$ cat src/rtl/i2c_slave_byte_engine.sv
// I2C slave byte engine: START/STOP detection, 7-bit address match, byte moves to/from the register block.
// Latency: bus events and strobes appear 1 clk after the sampled edge; SDA drive changes 1 clk after SCL fall.
// Backpressure: none; the master paces everything through SCL, and read data must arrive the cycle after rd_req_o.
//
// Ports:
//   clk_i, rst_n_i          clock, async active-low reset
//   sda_filt_i, scl_filt_i  filtered bus lines
//   dev_addr_i              7-bit slave address (static while bus idle)
//   sda_oe_o                1 = pull SDA low (ACK or read data 0)
//   start_o, stop_o         1-cycle bus event pulses
//   wr_data_o/wr_valid_o/wr_first_o  received byte, strobe, first-byte-after-address flag
//   rd_req_o, rd_data_i     read byte request; data sampled the cycle after the request
//   busy_o                  addressed and active
module i2c_slave_byte_engine #(
  parameter int ADDR_W = 7
) (
  input  logic              clk_i,
  input  logic              rst_n_i,
  input  logic              sda_filt_i,
  input  logic              scl_filt_i,
  input  logic [ADDR_W-1:0] dev_addr_i,
  output logic              sda_oe_o,
  output logic              start_o,
  output logic              stop_o,
  output logic [7:0]        wr_data_o,
  output logic              wr_valid_o,
  output logic              wr_first_o,
  output logic              rd_req_o,
  input  logic [7:0]        rd_data_i,
  output logic              busy_o
);

  typedef enum logic [2:0] {
    S_IDLE, S_ADDR, S_ADDR_ACK, S_WR_BYTE, S_WR_ACK, S_RD_BYTE, S_RD_ACK, S_WAIT
  } state_t;

  state_t     r_state, w_state_nxt;
  logic       r_sda_q, r_scl_q;
  logic [3:0] r_bitcnt, w_bitcnt_nxt;
  logic [6:0] r_shift, w_shift_nxt;
  logic [7:0] r_tx, w_tx_nxt;
  logic       r_rw, w_rw_nxt;
  logic       r_ack_on, w_ack_on_nxt;   // ACK currently being driven (between the two falls)
  logic       r_first, w_first_nxt;     // next written byte is the register pointer
  logic       r_oe, w_oe_nxt;
  logic       r_busy, w_busy_nxt;
  logic       r_start, r_stop;
  logic [7:0] r_wr_data, w_wr_data_nxt;
  logic       r_wr_valid, w_wr_valid_nxt;
  logic       r_wr_first, w_wr_first_nxt;
  logic       r_rd_req, w_rd_req_nxt;
  logic       r_rd_load;

  logic       w_scl_rise, w_scl_fall, w_start, w_stop;
  logic [7:0] w_byte;

  assign w_scl_rise = ~r_scl_q & scl_filt_i;
  assign w_scl_fall = r_scl_q & ~scl_filt_i;
  assign w_start    = r_scl_q & scl_filt_i & r_sda_q & ~sda_filt_i;
  assign w_stop     = r_scl_q & scl_filt_i & ~r_sda_q & sda_filt_i;
  // Byte as it stands including the bit being sampled on this rise
  assign w_byte     = {r_shift, sda_filt_i};

  always_comb begin
    w_state_nxt    = r_state;
    w_bitcnt_nxt   = r_bitcnt;
    w_shift_nxt    = r_shift;
    w_tx_nxt       = r_tx;
    w_rw_nxt       = r_rw;
    w_ack_on_nxt   = r_ack_on;
    w_first_nxt    = r_first;
    w_oe_nxt       = r_oe;
    w_busy_nxt     = r_busy;
    w_wr_data_nxt  = r_wr_data;
    w_wr_valid_nxt = 1'b0;
    w_wr_first_nxt = 1'b0;
    w_rd_req_nxt   = 1'b0;

    // Register block answers the cycle after the request
    if (r_rd_load) w_tx_nxt = rd_data_i;

    // START/STOP require SCL high in both samples, so they never coincide with an SCL edge
    if (w_start) begin
      w_state_nxt  = S_ADDR;
      w_bitcnt_nxt = 4'd0;
      w_oe_nxt     = 1'b0;
      w_ack_on_nxt = 1'b0;
    end else if (w_stop) begin
      w_state_nxt  = S_IDLE;
      w_oe_nxt     = 1'b0;
      w_busy_nxt   = 1'b0;
      w_ack_on_nxt = 1'b0;
    end else begin
      case (r_state)
        S_ADDR: begin
          if (w_scl_rise) begin
            w_shift_nxt  = w_byte[6:0];
            w_bitcnt_nxt = r_bitcnt + 4'd1;
            if (r_bitcnt == 4'd7) begin
              if (w_byte[7:1] == dev_addr_i) begin
                w_state_nxt  = S_ADDR_ACK;
                w_busy_nxt   = 1'b1;
                w_rw_nxt     = w_byte[0];
                w_first_nxt  = 1'b1;
                w_ack_on_nxt = 1'b0;
              end else begin
                w_state_nxt = S_IDLE;
                w_busy_nxt  = 1'b0;
              end
            end
          end
        end
        S_ADDR_ACK, S_WR_ACK: begin
          if (w_scl_fall) begin
            if (!r_ack_on) begin
              w_oe_nxt     = 1'b1;
              w_ack_on_nxt = 1'b1;
              if (r_state == S_ADDR_ACK && r_rw) w_rd_req_nxt = 1'b1;
            end else begin
              w_ack_on_nxt = 1'b0;
              w_bitcnt_nxt = 4'd0;
              if (r_state == S_ADDR_ACK && r_rw) begin
                // ACK release and first read bit share this fall
                w_oe_nxt     = ~r_tx[7];
                w_tx_nxt     = {r_tx[6:0], 1'b0};
                w_bitcnt_nxt = 4'd1;
                w_state_nxt  = S_RD_BYTE;
              end else begin
                w_oe_nxt    = 1'b0;
                w_state_nxt = S_WR_BYTE;
              end
            end
          end
        end
        S_WR_BYTE: begin
          if (w_scl_rise) begin
            w_shift_nxt  = w_byte[6:0];
            w_bitcnt_nxt = r_bitcnt + 4'd1;
            if (r_bitcnt == 4'd7) begin
              w_wr_data_nxt  = w_byte;
              w_wr_valid_nxt = 1'b1;
              w_wr_first_nxt = r_first;
              w_first_nxt    = 1'b0;
              w_ack_on_nxt   = 1'b0;
              w_state_nxt    = S_WR_ACK;
            end
          end
        end
        S_RD_BYTE: begin
          // r_bitcnt counts bits already put on the bus
          if (w_scl_fall) begin
            if (r_bitcnt == 4'd8) begin
              w_oe_nxt    = 1'b0;
              w_state_nxt = S_RD_ACK;
            end else begin
              w_oe_nxt     = ~r_tx[7];
              w_tx_nxt     = {r_tx[6:0], 1'b0};
              w_bitcnt_nxt = r_bitcnt + 4'd1;
            end
          end
        end
        S_RD_ACK: begin
          if (w_scl_rise) begin
            if (!sda_filt_i) begin
              w_rd_req_nxt = 1'b1;
              w_bitcnt_nxt = 4'd0;
              w_state_nxt  = S_RD_BYTE;
            end else begin
              w_busy_nxt  = 1'b0;
              w_state_nxt = S_WAIT;
            end
          end
        end
        default: ;
      endcase
    end
  end

  always_ff @(posedge clk_i or negedge rst_n_i) begin
    if (!rst_n_i) begin
      r_state    <= S_IDLE;
      r_sda_q    <= 1'b1;
      r_scl_q    <= 1'b1;
      r_bitcnt   <= 4'd0;
      r_shift    <= 7'd0;
      r_tx       <= 8'd0;
      r_rw       <= 1'b0;
      r_ack_on   <= 1'b0;
      r_first    <= 1'b0;
      r_oe       <= 1'b0;
      r_busy     <= 1'b0;
      r_start    <= 1'b0;
      r_stop     <= 1'b0;
      r_wr_data  <= 8'd0;
      r_wr_valid <= 1'b0;
      r_wr_first <= 1'b0;
      r_rd_req   <= 1'b0;
      r_rd_load  <= 1'b0;
    end else begin
      r_state    <= w_state_nxt;
      r_sda_q    <= sda_filt_i;
      r_scl_q    <= scl_filt_i;
      r_bitcnt   <= w_bitcnt_nxt;
      r_shift    <= w_shift_nxt;
      r_tx       <= w_tx_nxt;
      r_rw       <= w_rw_nxt;
      r_ack_on   <= w_ack_on_nxt;
      r_first    <= w_first_nxt;
      r_oe       <= w_oe_nxt;
      r_busy     <= w_busy_nxt;
      r_start    <= w_start;
      r_stop     <= w_stop;
      r_wr_data  <= w_wr_data_nxt;
      r_wr_valid <= w_wr_valid_nxt;
      r_wr_first <= w_wr_first_nxt;
      r_rd_req   <= w_rd_req_nxt;
      r_rd_load  <= r_rd_req;
    end
  end

  assign sda_oe_o   = r_oe;
  assign start_o    = r_start;
  assign stop_o     = r_stop;
  assign wr_data_o  = r_wr_data;
  assign wr_valid_o = r_wr_valid;
  assign wr_first_o = r_wr_first;
  assign rd_req_o   = r_rd_req;
  assign busy_o     = r_busy;

endmodule
$ cat config.mk
export PLATFORM = asap7
export DESIGN_NAME = i2c_slave_byte_engine
export DESIGN_NICKNAME = d
export VERILOG_FILES = /design/src/rtl/i2c_slave_byte_engine.sv
export SDC_FILE = /design/constraint.sdc
export NUM_CORES = 1
export LEC_CHECK = 0
export BUFFER_PORTS_ARGS = -buffer_cell BUFx2_ASAP7_75t_R
export CAP_MARGIN = 20
export CORE_UTILIZATION = 53
export CORNER = BC
export DETAILED_ROUTE_END_ITERATION = 8
export GPL_TIMING_DRIVEN = 0
export PLACE_DENSITY = 0.81
export SETUP_SLACK_MARGIN = 30.0
export SLEW_MARGIN = 20
export SYNTH_ARGS = -nofsm -noshare
export SYNTH_HDL_FRONTEND = slang
export SYNTH_SLANG_ARGS = --single-unit
$ cat constraint.sdc
# times in ps, capacitances in fF
create_clock -name clk_i -period 210 [get_ports clk_i]
set_input_delay 42 -clock clk_i [delete_from_list [all_inputs] [get_ports clk_i]]
set_output_delay 42 -clock clk_i [all_outputs]
set_load 10 [all_outputs]
== Word-level counts from Yosys, hierarchy flattened ==
Cells that the tools add are included.

* Add/subtract/negate cells: 1
* Equality and inequality tests: 36
* Mux-type cells: 82
* Bitwise logic cells: 14
* Reduce and logical (&&, ||, !) cells: 18

{| class="wikitable"
|+ Operators by type and width
! cell !! count
|-
| 2-to-1 mux 8 bit || 8
|-
| 2-to-1 mux 1 bit || 43
|-
| inequality test 4 bit, second input constant || 10
|-
| 2-to-1 mux 3 bit || 12
|-
| 2-to-1 mux 4 bit || 9
|-
| inequality test 3 bit, second input constant || 10
|-
| one-hot mux 4 bit (4 select lines) || 1
|-
| one-hot mux 8 bit (2 select lines) || 1
|-
| one-hot mux 3 bit (5 select lines) || 1
|-
| inequality test 2 bit, second input constant || 6
|-
| AND reduction 6 bit || 2
|-
| AND reduction 10 bit || 1
|-
| nonzero test 5 bit || 2
|-
| equality test 3 bit, second input constant || 3
|-
| AND reduction 9 bit || 1
|-
| one-hot mux 1 bit (2 select lines) || 4
|-
| AND reduction 8 bit || 1
|-
| bitwise AND 1 bit || 7
|-
| equality test 7 bit || 1
|-
| inverter 1 bit || 7
|-
| AND reduction 7 bit || 1
|-
| nonzero test 7 bit || 1
|-
| equality test 3 x 2 -> 1 bit, second input constant || 2
|-
| AND reduction 5 bit || 1
|-
| other kinds (14) || 16
|}

* Register bits after elaboration: 43
* Bits of input ports: 19
* Word-level logic and storage cells: 169

== Logic depth before layout (Yosys ltp) ==
Gate-level depths: netlist of run 1.

* Depth in word-level cells: 8
* Mapped depth: 7
* Depth with buffers taken out: 6

== Worst setup path before layout of run 1 ==
OpenSTA, ideal clock, no wires.

* Path kind: reg-to-reg
* Start: register r_state[2]
* End: register r_state[2]
* Setup time: 14.8 ps
* Arrival time: 190.6 ps
* Required time: 195.2 ps
* Setup slack: 4.6 ps
* Cell stages (with the launch flop): 7
* Path buffers: 1
* Period minus slack after synthesis: 205.4 ps
* Cells stage by stage: DFFASRHQNx1 -> BUFx6f -> OR4x1 -> OAI21x1 -> AND4x2 -> AO21x1 -> OA211x2

* Cells in the longest elaborated chain, start to end: 8

{| class="wikitable"
|+ RTL lines
! element !! RTL line !! RTL
|-
| from (decl) || 37 || <nowiki>state_t r_state, w_state_nxt;</nowiki>
|-
| from (signal assigned) || 200 || <nowiki>r_state <= w_state_nxt;</nowiki>
|-
| equality test 3 x 2 -> 1 bit || 94, 122 ||
|-
| logical AND 1 bit || 122 || <nowiki>if (r_state == S_ADDR_ACK && r_rw) begin</nowiki>
|-
| 2-to-1 mux 3 bit || 122 ||
|-
| 2-to-1 mux 3 bit || 115 || <nowiki>if (!r_ack_on) begin</nowiki>
|-
| 2-to-1 mux 3 bit || 114 || <nowiki>if (w_scl_fall) begin</nowiki>
|-
| one-hot mux 3 bit (5 select lines) || 94 || <nowiki>case (r_state)</nowiki>
|-
| 2-to-1 mux 3 bit || 88 || <nowiki>end else if (w_stop) begin</nowiki>
|-
| 2-to-1 mux 3 bit || 83 || <nowiki>if (w_start) begin</nowiki>
|}

Several ways; a longest one is shown, not always the timed one. The select of a mux whose other input is x is not followed.
A chain may end at the register's enable or synchronous reset.

== Worst setup path in the final report of run 1 ==
* Start: register r_state[1]
* End: register r_state[2]

Same word-level chain as after synthesis.

==> summary.txt, run 1 <==
========================================================================================
Netlist area before placement                                                 36.2 sq um
Number of H-tree branching levels                                                      2
Placed Cells incl. Taps                                                              396
Number of vias in the routed layout                                                 2777
Total detailed-routing wirelength                                            706 microns
Area delta synth->final                                                            27.2%
Final routed DRC violation total                                                       0
First-pass GRT wire length                                                       1.14 mm
Standard cell area after detailed placement                                   42.3 sq um
Antenna viol nets, final                                                               0
Number of placed I/O pins                                                             34
Clock Sinks                                                                           43
VDD IR-drop max                                                                  7.12 mV
Post-layout net count                                                                389
Time the final worst path needs with I/O delays and setup                         199 ps
Per-instance average area after synthesis                                    0.139 sq um
Detailed Routing Iterations Pass 1                                                     3
Setup repair after global routing missed its margin                                 true
Initial core utilization                                                           54.5%
Biggest fanout along the worst timing path                                             5
Via count of the first global-routing pass                                          2557
Worst reg2reg path startpoint                                                 r_state[1]
Category of the critical setup timing path                                       reg2reg
CP cell instances                                                           BUFx3 -> OA21x2 -> AO21x2 -> NAND2x1 -> AND4x2 -> AO21x1 -> OA211x2
Antenna diodes                                                                         0
Routed via count divided by cell count                                              6.46
Die area                                                                       105 sq um
Worst Skew                                                                       4.15 ps
Worst path arrival time                                                           226 ps
Share of flip-flops with an asynchronous set or reset                               100%
Total half-perimeter wirelength after legalization and detailed placement    482 microns
Tot Pwr                                                                          1030 uW
Largest net degree at the start of global routing                                     44
Die height                                                                  10.3 microns
Die span in x                                                               10.3 microns
Setup slack of the critical path after layout                                    11.3 ps
Required @ worst endpoint                                                         237 ps
Primary flip-flop cell chosen by synthesis mapping                          DFFASRHQNx1_ASAP7_75t_R
Total Routing Usage GR                                                             8.08%
Start point of the critical path                                              r_state[1]
Hold path startpoint                                                          scl_filt_i
Status                                                                         completed
Row Count                                                                             30
Max Fclk                                                                        5030 MHz
Setup slack at placement                                                        0.153 ps
# hold bufs at CTS                                                                     0
Maximum number of buffers from clock root to sink                                      2
DR iter-0 viols                                                                       59
Clock-pin transition on the worst setup and hold timing paths                      28 ps
Clock latency at the later pin of the worst-skew pair                              40 ps
Crit path launch type                                                           register
Reported leakage power                                                         0.0279 uW
Endpoint class of the critical path                                             register
Worst slew slack as a fraction of its limit                                        57.6%
TritonCTS clock tree                                                                done
Number of hold-slack violations in the final timing report                             0
Remaining global-route overflow                                                        0
Ratio of cells with drive above 1 in the final layout                              35.9%
Total of flip-flops plus latches after synthesis                                      43
WL/cell                                                                     1.64 microns
Final period utilization                                                           94.6%
Slowest cell on crit path                                                   DFFASRHQNx1_ASAP7_75t_R
Max-cap violations                                                                     0
Slew at the pin closest to its max-slew limit                                     136 ps
Final cell area excluding filler cells                                        46.1 sq um
Summed negative setup slack over all endpoints                                      0 ps
Count of different cell masters after synthesis                                       38
Port Buffers                                                                          33
Ratio of total power to cell area                                           22400 mW/mm^2
Max-slew violation count                                                               0
Area of the core                                                              66.5 sq um
# setup viols final                                                                    0
Clock tree root buffer cell                                                 BUFx2_ASAP7_75t_R
Cts bufs inserted                                                                      5
Sequential share of the synthesized area                                           45.0%
Crit path largest cell delay                                                       49 ps
Yosys warnings                                                                         1
Instance count of the mapped netlist                                                 261
Cell Count, Final, Fillers Out                                                       430
Weighted congestion at the end of routability-driven global placement              0.569
Worst hold path type                                                              in2reg
========================================================================================
-- final cells by class --
cell class / count / area (sq um)
well taps: 60 / 1.75
inverters: 41 / 1.92
multi-input cells: 165 / 17.0
tie cells: 43 / 1.88
plain buffers: 11 / 1.28
flip-flops and latches: 43 / 16.3
clock buffers: 7 / 0.773
fillers: 357 / 20.4
repair buffers: 60 / 5.15
-- critical path: cells and delay by family, from the launching register on --
family,cells,cell delay (ps)
simple gates,2,43
compound gates,4,72
flops,1,49
buf+inv,1,21
-- logic make-up (layout without fill, tap and decap cells) --
group,Yosys count,count (layout),share of synthesized area [%]
XOR/XNOR,9,9,4.15
AO/OA/AOI/OAI,70,70,20.9
flip-flops,43,43,45.0
AND/OR/NAND/NOR,86,86,21.7
buffers and inverters,52,119,8.17
other,1,43,0.121
-- flip-flops by register name, summed over array words and instances (netlist names), 3 cells and up --
signal / cells
wr_data_o: 8
r_state: 3
r_shift: 7
r_bitcnt: 4
r_tx: 8
-- placed cells by master, fill, tap and decap left out, types with 9 or more instances in the layout --
master                    n
BUFx3_ASAP7_75t_R        22
BUFx6f_ASAP7_75t_R        9
TIEHIx1_ASAP7_75t_R      43
AND3x1_ASAP7_75t_R       19
NAND2x1_ASAP7_75t_R      18
BUFx2_ASAP7_75t_R        42
OA21x2_ASAP7_75t_R       15
NOR2x1_ASAP7_75t_R        9
AND2x2_ASAP7_75t_R       11
AO21x1_ASAP7_75t_R       25
DFFASRHQNx1_ASAP7_75t_R  43
INVx1_ASAP7_75t_R        37
-- per-stage QoR --
stage / utilization (%) / hold WS [ps]
after floorplan: - / 16.2
after global placement: 63.6 / 32.9
after detailed placement: 63.6 / 33.3
after CTS: 68.6 / 2.52
after global routing: 69.3 / 1.49
final: 69.3 / 2.52
-- cells in the mapped netlist (4+ instances only) --
cell | instances | area, sq um
OA21x2_ASAP7_75t_R | 15 | 1.53
BUFx2_ASAP7_75t_R | 4 | 0.292
AO21x1_ASAP7_75t_R | 26 | 2.27
DFFASRHQNx1_ASAP7_75t_R | 43 | 16.3
OR4x1_ASAP7_75t_R | 5 | 0.510
INVx1_ASAP7_75t_R | 37 | 1.62
NAND2x1_ASAP7_75t_R | 18 | 1.57
AND2x2_ASAP7_75t_R | 12 | 1.05
AND4x1_ASAP7_75t_R | 5 | 0.510
OR2x2_ASAP7_75t_R | 7 | 0.612
NOR2x1_ASAP7_75t_R | 9 | 0.787
OR3x1_ASAP7_75t_R | 7 | 0.612
OAI21x1_ASAP7_75t_R | 4 | 0.467
AOI21x1_ASAP7_75t_R | 8 | 0.933
AND3x1_ASAP7_75t_R | 19 | 1.66
XNOR2x1_ASAP7_75t_R | 4 | 0.700
-- timing repair --
action,CTS,global route
cloned,1,0
pin swaps,10,8
setup buffers,22,4
setup endpoints to repair,28,28
resized for setup,11,3
hold endpoints to repair,0,0
-- worst paths after layout --
| path | end | slack (ps) | cells past startpoint |
|---|---|---|---|
| max | r_state[2] | 11 | 7 |
| max reg2reg | r_state[2] | 11 | 7 |
| max in group asynchronous | r_sda_q | 133 | 1 |
| min in group asynchronous | r_tx[3] | 24 | 1 |
| min reg2reg | r_rd_load | 30 | 1 |
| min | r_scl_q | 3 | 1 |
-- power by group --
group          switching (uW)  internal [uW]
registers                45.6            299
logic                     255            250
clock network            96.6           86.0
total                     397            635
-- metal layers --
layer	track usage [%]	wire [microns]
M7	0	0
M4	2.06	69
M5	2.57	25
M3	17.5	371
M2	17.1	239
M6	0	0
Power figures use the tool's default switching activity.
==> run 2, diff against run 1 <==
--- a/config.mk
+++ b/config.mk
@@ -7,11 +7,12 @@
 export LEC_CHECK = 0
 export BUFFER_PORTS_ARGS = -buffer_cell BUFx2_ASAP7_75t_R
 export CAP_MARGIN = 20
-export CORE_UTILIZATION = 53
+export CORE_UTILIZATION = 54
 export CORNER = BC
+export CTS_BUF_LIST = BUFx8_ASAP7_75t_R
 export DETAILED_ROUTE_END_ITERATION = 8
 export GPL_TIMING_DRIVEN = 0
-export PLACE_DENSITY = 0.81
+export PLACE_DENSITY = 0.82
 export SETUP_SLACK_MARGIN = 30.0
 export SLEW_MARGIN = 20
 export SYNTH_ARGS = -nofsm -noshare
==> summary.txt, run 2 (synthesized netlist as in run 1, its figures left out) <==
========================================================================================
Status                                                                         completed
Slew at the pin closest to its max-slew limit                                     137 ps   +1.77 ps
Antenna diodes                                                                         0   unchanged
Worst slew slack as a fraction of its limit                                        57.1%   -0.55 points
Worst R2R Setup Slack                                                              12 ps   about the same
Port Buffers                                                                          33   unchanged
Number of H-tree branching levels                                                      2   unchanged
Slowest cell on crit path                                                   DFFASRHQNx1_ASAP7_75t_R
First-pass GRT wire length                                                       1.10 mm   -3.4%
Number of placed I/O pins                                                             34   unchanged
Largest net degree at the start of global routing                                     44   unchanged
Setup repair after global routing missed its margin                                 true
Kind of cell with the highest combined delay on the critical path           compound AO/OA/AOI/OAI gates
Worst hold path type                                                              in2reg
Die area                                                                       104 sq um   -1.5%
Number of vias in the routed layout                                                 2787   +0.36%
Max-cap violations                                                                     0   unchanged
Remaining global-route overflow                                                        0   unchanged
Area delta synth->final                                                            28.7%
Total half-perimeter wirelength after legalization and detailed placement    468 microns   -2.8%
Clock Sinks                                                                           43   unchanged
Reported leakage power                                                         0.0284 uW   +1.9%
Crit path launch type                                                           register
Cts bufs inserted                                                                      5   unchanged
Area taken by flip-flops and latches                                          16.3 sq um   unchanged
Final cell area excluding filler cells                                        46.6 sq um   +1.2%
Die span in x                                                               10.2 microns   -0.75%
# setup viols final                                                                    0   unchanged
Weighted congestion at the end of routability-driven global placement              0.571   +0.42%
VDD IR-drop max                                                                  6.48 mV   -9.0%
Placed Cells incl. Taps                                                              396   unchanged
Final core utilization                                                             70.6%   +1.3 points
Max Fclk                                                                        5060 MHz   +0.54%
Required @ worst endpoint                                                         235 ps   -3 ps
Worst reg2reg path startpoint                                                 r_state[2]
WHS Path Cells                                                                         1   unchanged
Routed via count divided by cell count                                              6.44   -0.34%
Area taken by multi-input logic gates                                         17.1 sq um   +0.69%
Buf/Inv on CP                                                                          2   +1
Biggest fanout along the worst timing path                                             8   +3
Area of the core                                                              66.0 sq um   -0.66%
WL/cell                                                                     1.57 microns   -4.2%
Category of the critical setup timing path                                       reg2reg
FF-to-FF End                                                                  r_state[2]
Post-layout net count                                                                391   +0.51%
Total Routing Usage GR                                                             8.25%   +0.17 points
WHS Endpoint                                                                     r_scl_q
Cell Count, Final, Fillers Out                                                       433   +0.70%
CP cell instances                                                           BUFx6f -> BUFx12f -> NOR2x1 -> AO22x2 -> OAI21x1 -> AND4x2 -> AO21x1 -> OA211x2
Time the final worst path needs with I/O delays and setup                         198 ps   -1.06 ps
Worst Skew                                                                       2.37 ps   -1.78 ps
Row Count                                                                             30   unchanged
Standard cell area after detailed placement                                   42.3 sq um   unchanged
Antenna viol nets, final                                                               0   unchanged
Ratio of total power to cell area                                           23200 mW/mm^2   +3.8%
Max-slew violation count                                                               0   unchanged
Tot Pwr                                                                          1080 uW   +5.1%
Ratio of cells with drive above 1 in the final layout                              36.7%   +0.78 points
Hold path startpoint                                                          scl_filt_i
Clock tree root buffer cell                                                 BUFx8_ASAP7_75t_R
FILL cells                                                                           335   -6.2%
Crit path largest cell delay                                                       43 ps   -6 ps
Die height                                                                  10.2 microns   -0.75%
Final period utilization                                                           94.1%   -0.51 points
Clock latency at the later pin of the worst-skew pair                              37 ps   -3 ps
Highest-count cells in the layout ignoring fill and taps                    DFFASRHQNx1_ASAP7_75t_R (43), TIEHIx1_ASAP7_75t_R (43), INVx1_ASAP7_75t_R (37), BUFx2_ASAP7_75t_R (37), BUFx3_ASAP7_75t_R (26)
Number of hold-slack violations in the final timing report                             0   unchanged
Maximum number of buffers from clock root to sink                                      2   unchanged
# hold bufs at CTS                                                                     0   unchanged
Via count of the first global-routing pass                                          2478   -3.1%
Final routed DRC violation total                                                       0   unchanged
TritonCTS clock tree                                                                done
DR iter-0 viols                                                                       44   -25%
Worst path arrival time                                                           222 ps   -4 ps
Detailed Routing Iterations Pass 1                                                     2   -1
Total detailed-routing wirelength                                            681 microns   -3.5%
Number of cells traversed by the worst register-to-register path                       8   +1
Initial core utilization                                                           54.8%   +0.36 points
Endpoint class of the critical path                                             register
Clock-pin transition on the worst setup and hold timing paths                      14 ps   -14 ps
Summed negative setup slack over all endpoints                                      0 ps   unchanged
========================================================================================
## run 2: cell types whose count changed in the layout (fill, tap and decap cells not counted), sizes merged
| cell | previous run | this run |
|---|---|---|
| INV | 41 | 44 |
## run 2: area by class of cell
cell class / instances / share of cell area, %
multi-input cells: 165 / 36.7
repair buffers: 62 / 11.2
flip-flops and latches: 43 / 35.0
inverters: 41 / 4.16
plain buffers: 11 / 2.75
tie cells: 43 / 4.03
clock inverters: 3 / 0.500
clock buffers: 5 / 1.88
well taps: 60 / 3.75
## run 2: stage by stage
stage / worst slack [ps] / hold WS [ps]
after global placement: 1.53 / 32.6
after detailed placement: 1.67 / 33.6
after global routing: 9.62 / 8.12
after CTS: 14.6 / 8.92
final: 12.4 / 8.26
after floorplan: 9.25 / 16.2
## run 2: how the worst max path moves through the flow
stage,slack [ps],cells after the start,endpoint,startpoint
2_1_floorplan,9,6,r_state[2],r_state[2]
3_3_place_gp,2,7,r_state[2],r_state[2]
4_1_cts,15,7,r_state[2],r_state[2]
5_1_grt,10,8,r_state[2],r_state[2]
6_report,12,8,r_state[2],r_state[2]
3_5_place_dp,2,6,r_state[2],r_state[2]
## run 2: worst reg2reg max path, stage by stage, from the launching register on
cell,delay [ps]
DFFASRHQNx1_ASAP7_75t_R,43
BUFx6f_ASAP7_75t_R,17
BUFx12f_ASAP7_75t_R,17
NOR2x1_ASAP7_75t_R,9
AO22x2_ASAP7_75t_R,20
OAI21x1_ASAP7_75t_R,12
AND4x2_ASAP7_75t_R,34
AO21x1_ASAP7_75t_R,15
OA211x2_ASAP7_75t_R,19
## run 2: report_power, final
| group | total (uW) | switching, uW | internal [uW] |
|---|---|---|---|
| Sequential | 349 | 47.7 | 301 |
| Combinational | 508 | 251 | 256 |
| Clock | 228 | 112 | 116 |
| Total | 1080 | 411 | 673 |
## run 2: repair_timing
action / 4_1_cts / 5_1_grt
pin swaps: 9 / 12
setup endpoints to repair: 27 / 28
setup buffers: 21 / 7
gates resized for setup: 9 / 7
gates cloned: 1 / 0
## run 2: per-layer routing
metal	track usage [%]	up-vias	wire, microns
M7	0	-	0
M6	0	0	0
M5	2.18	0	21
M4	2.58	26	73
M3	17.1	184	350
M2	18.4	1532	236
M1	-	1045	-
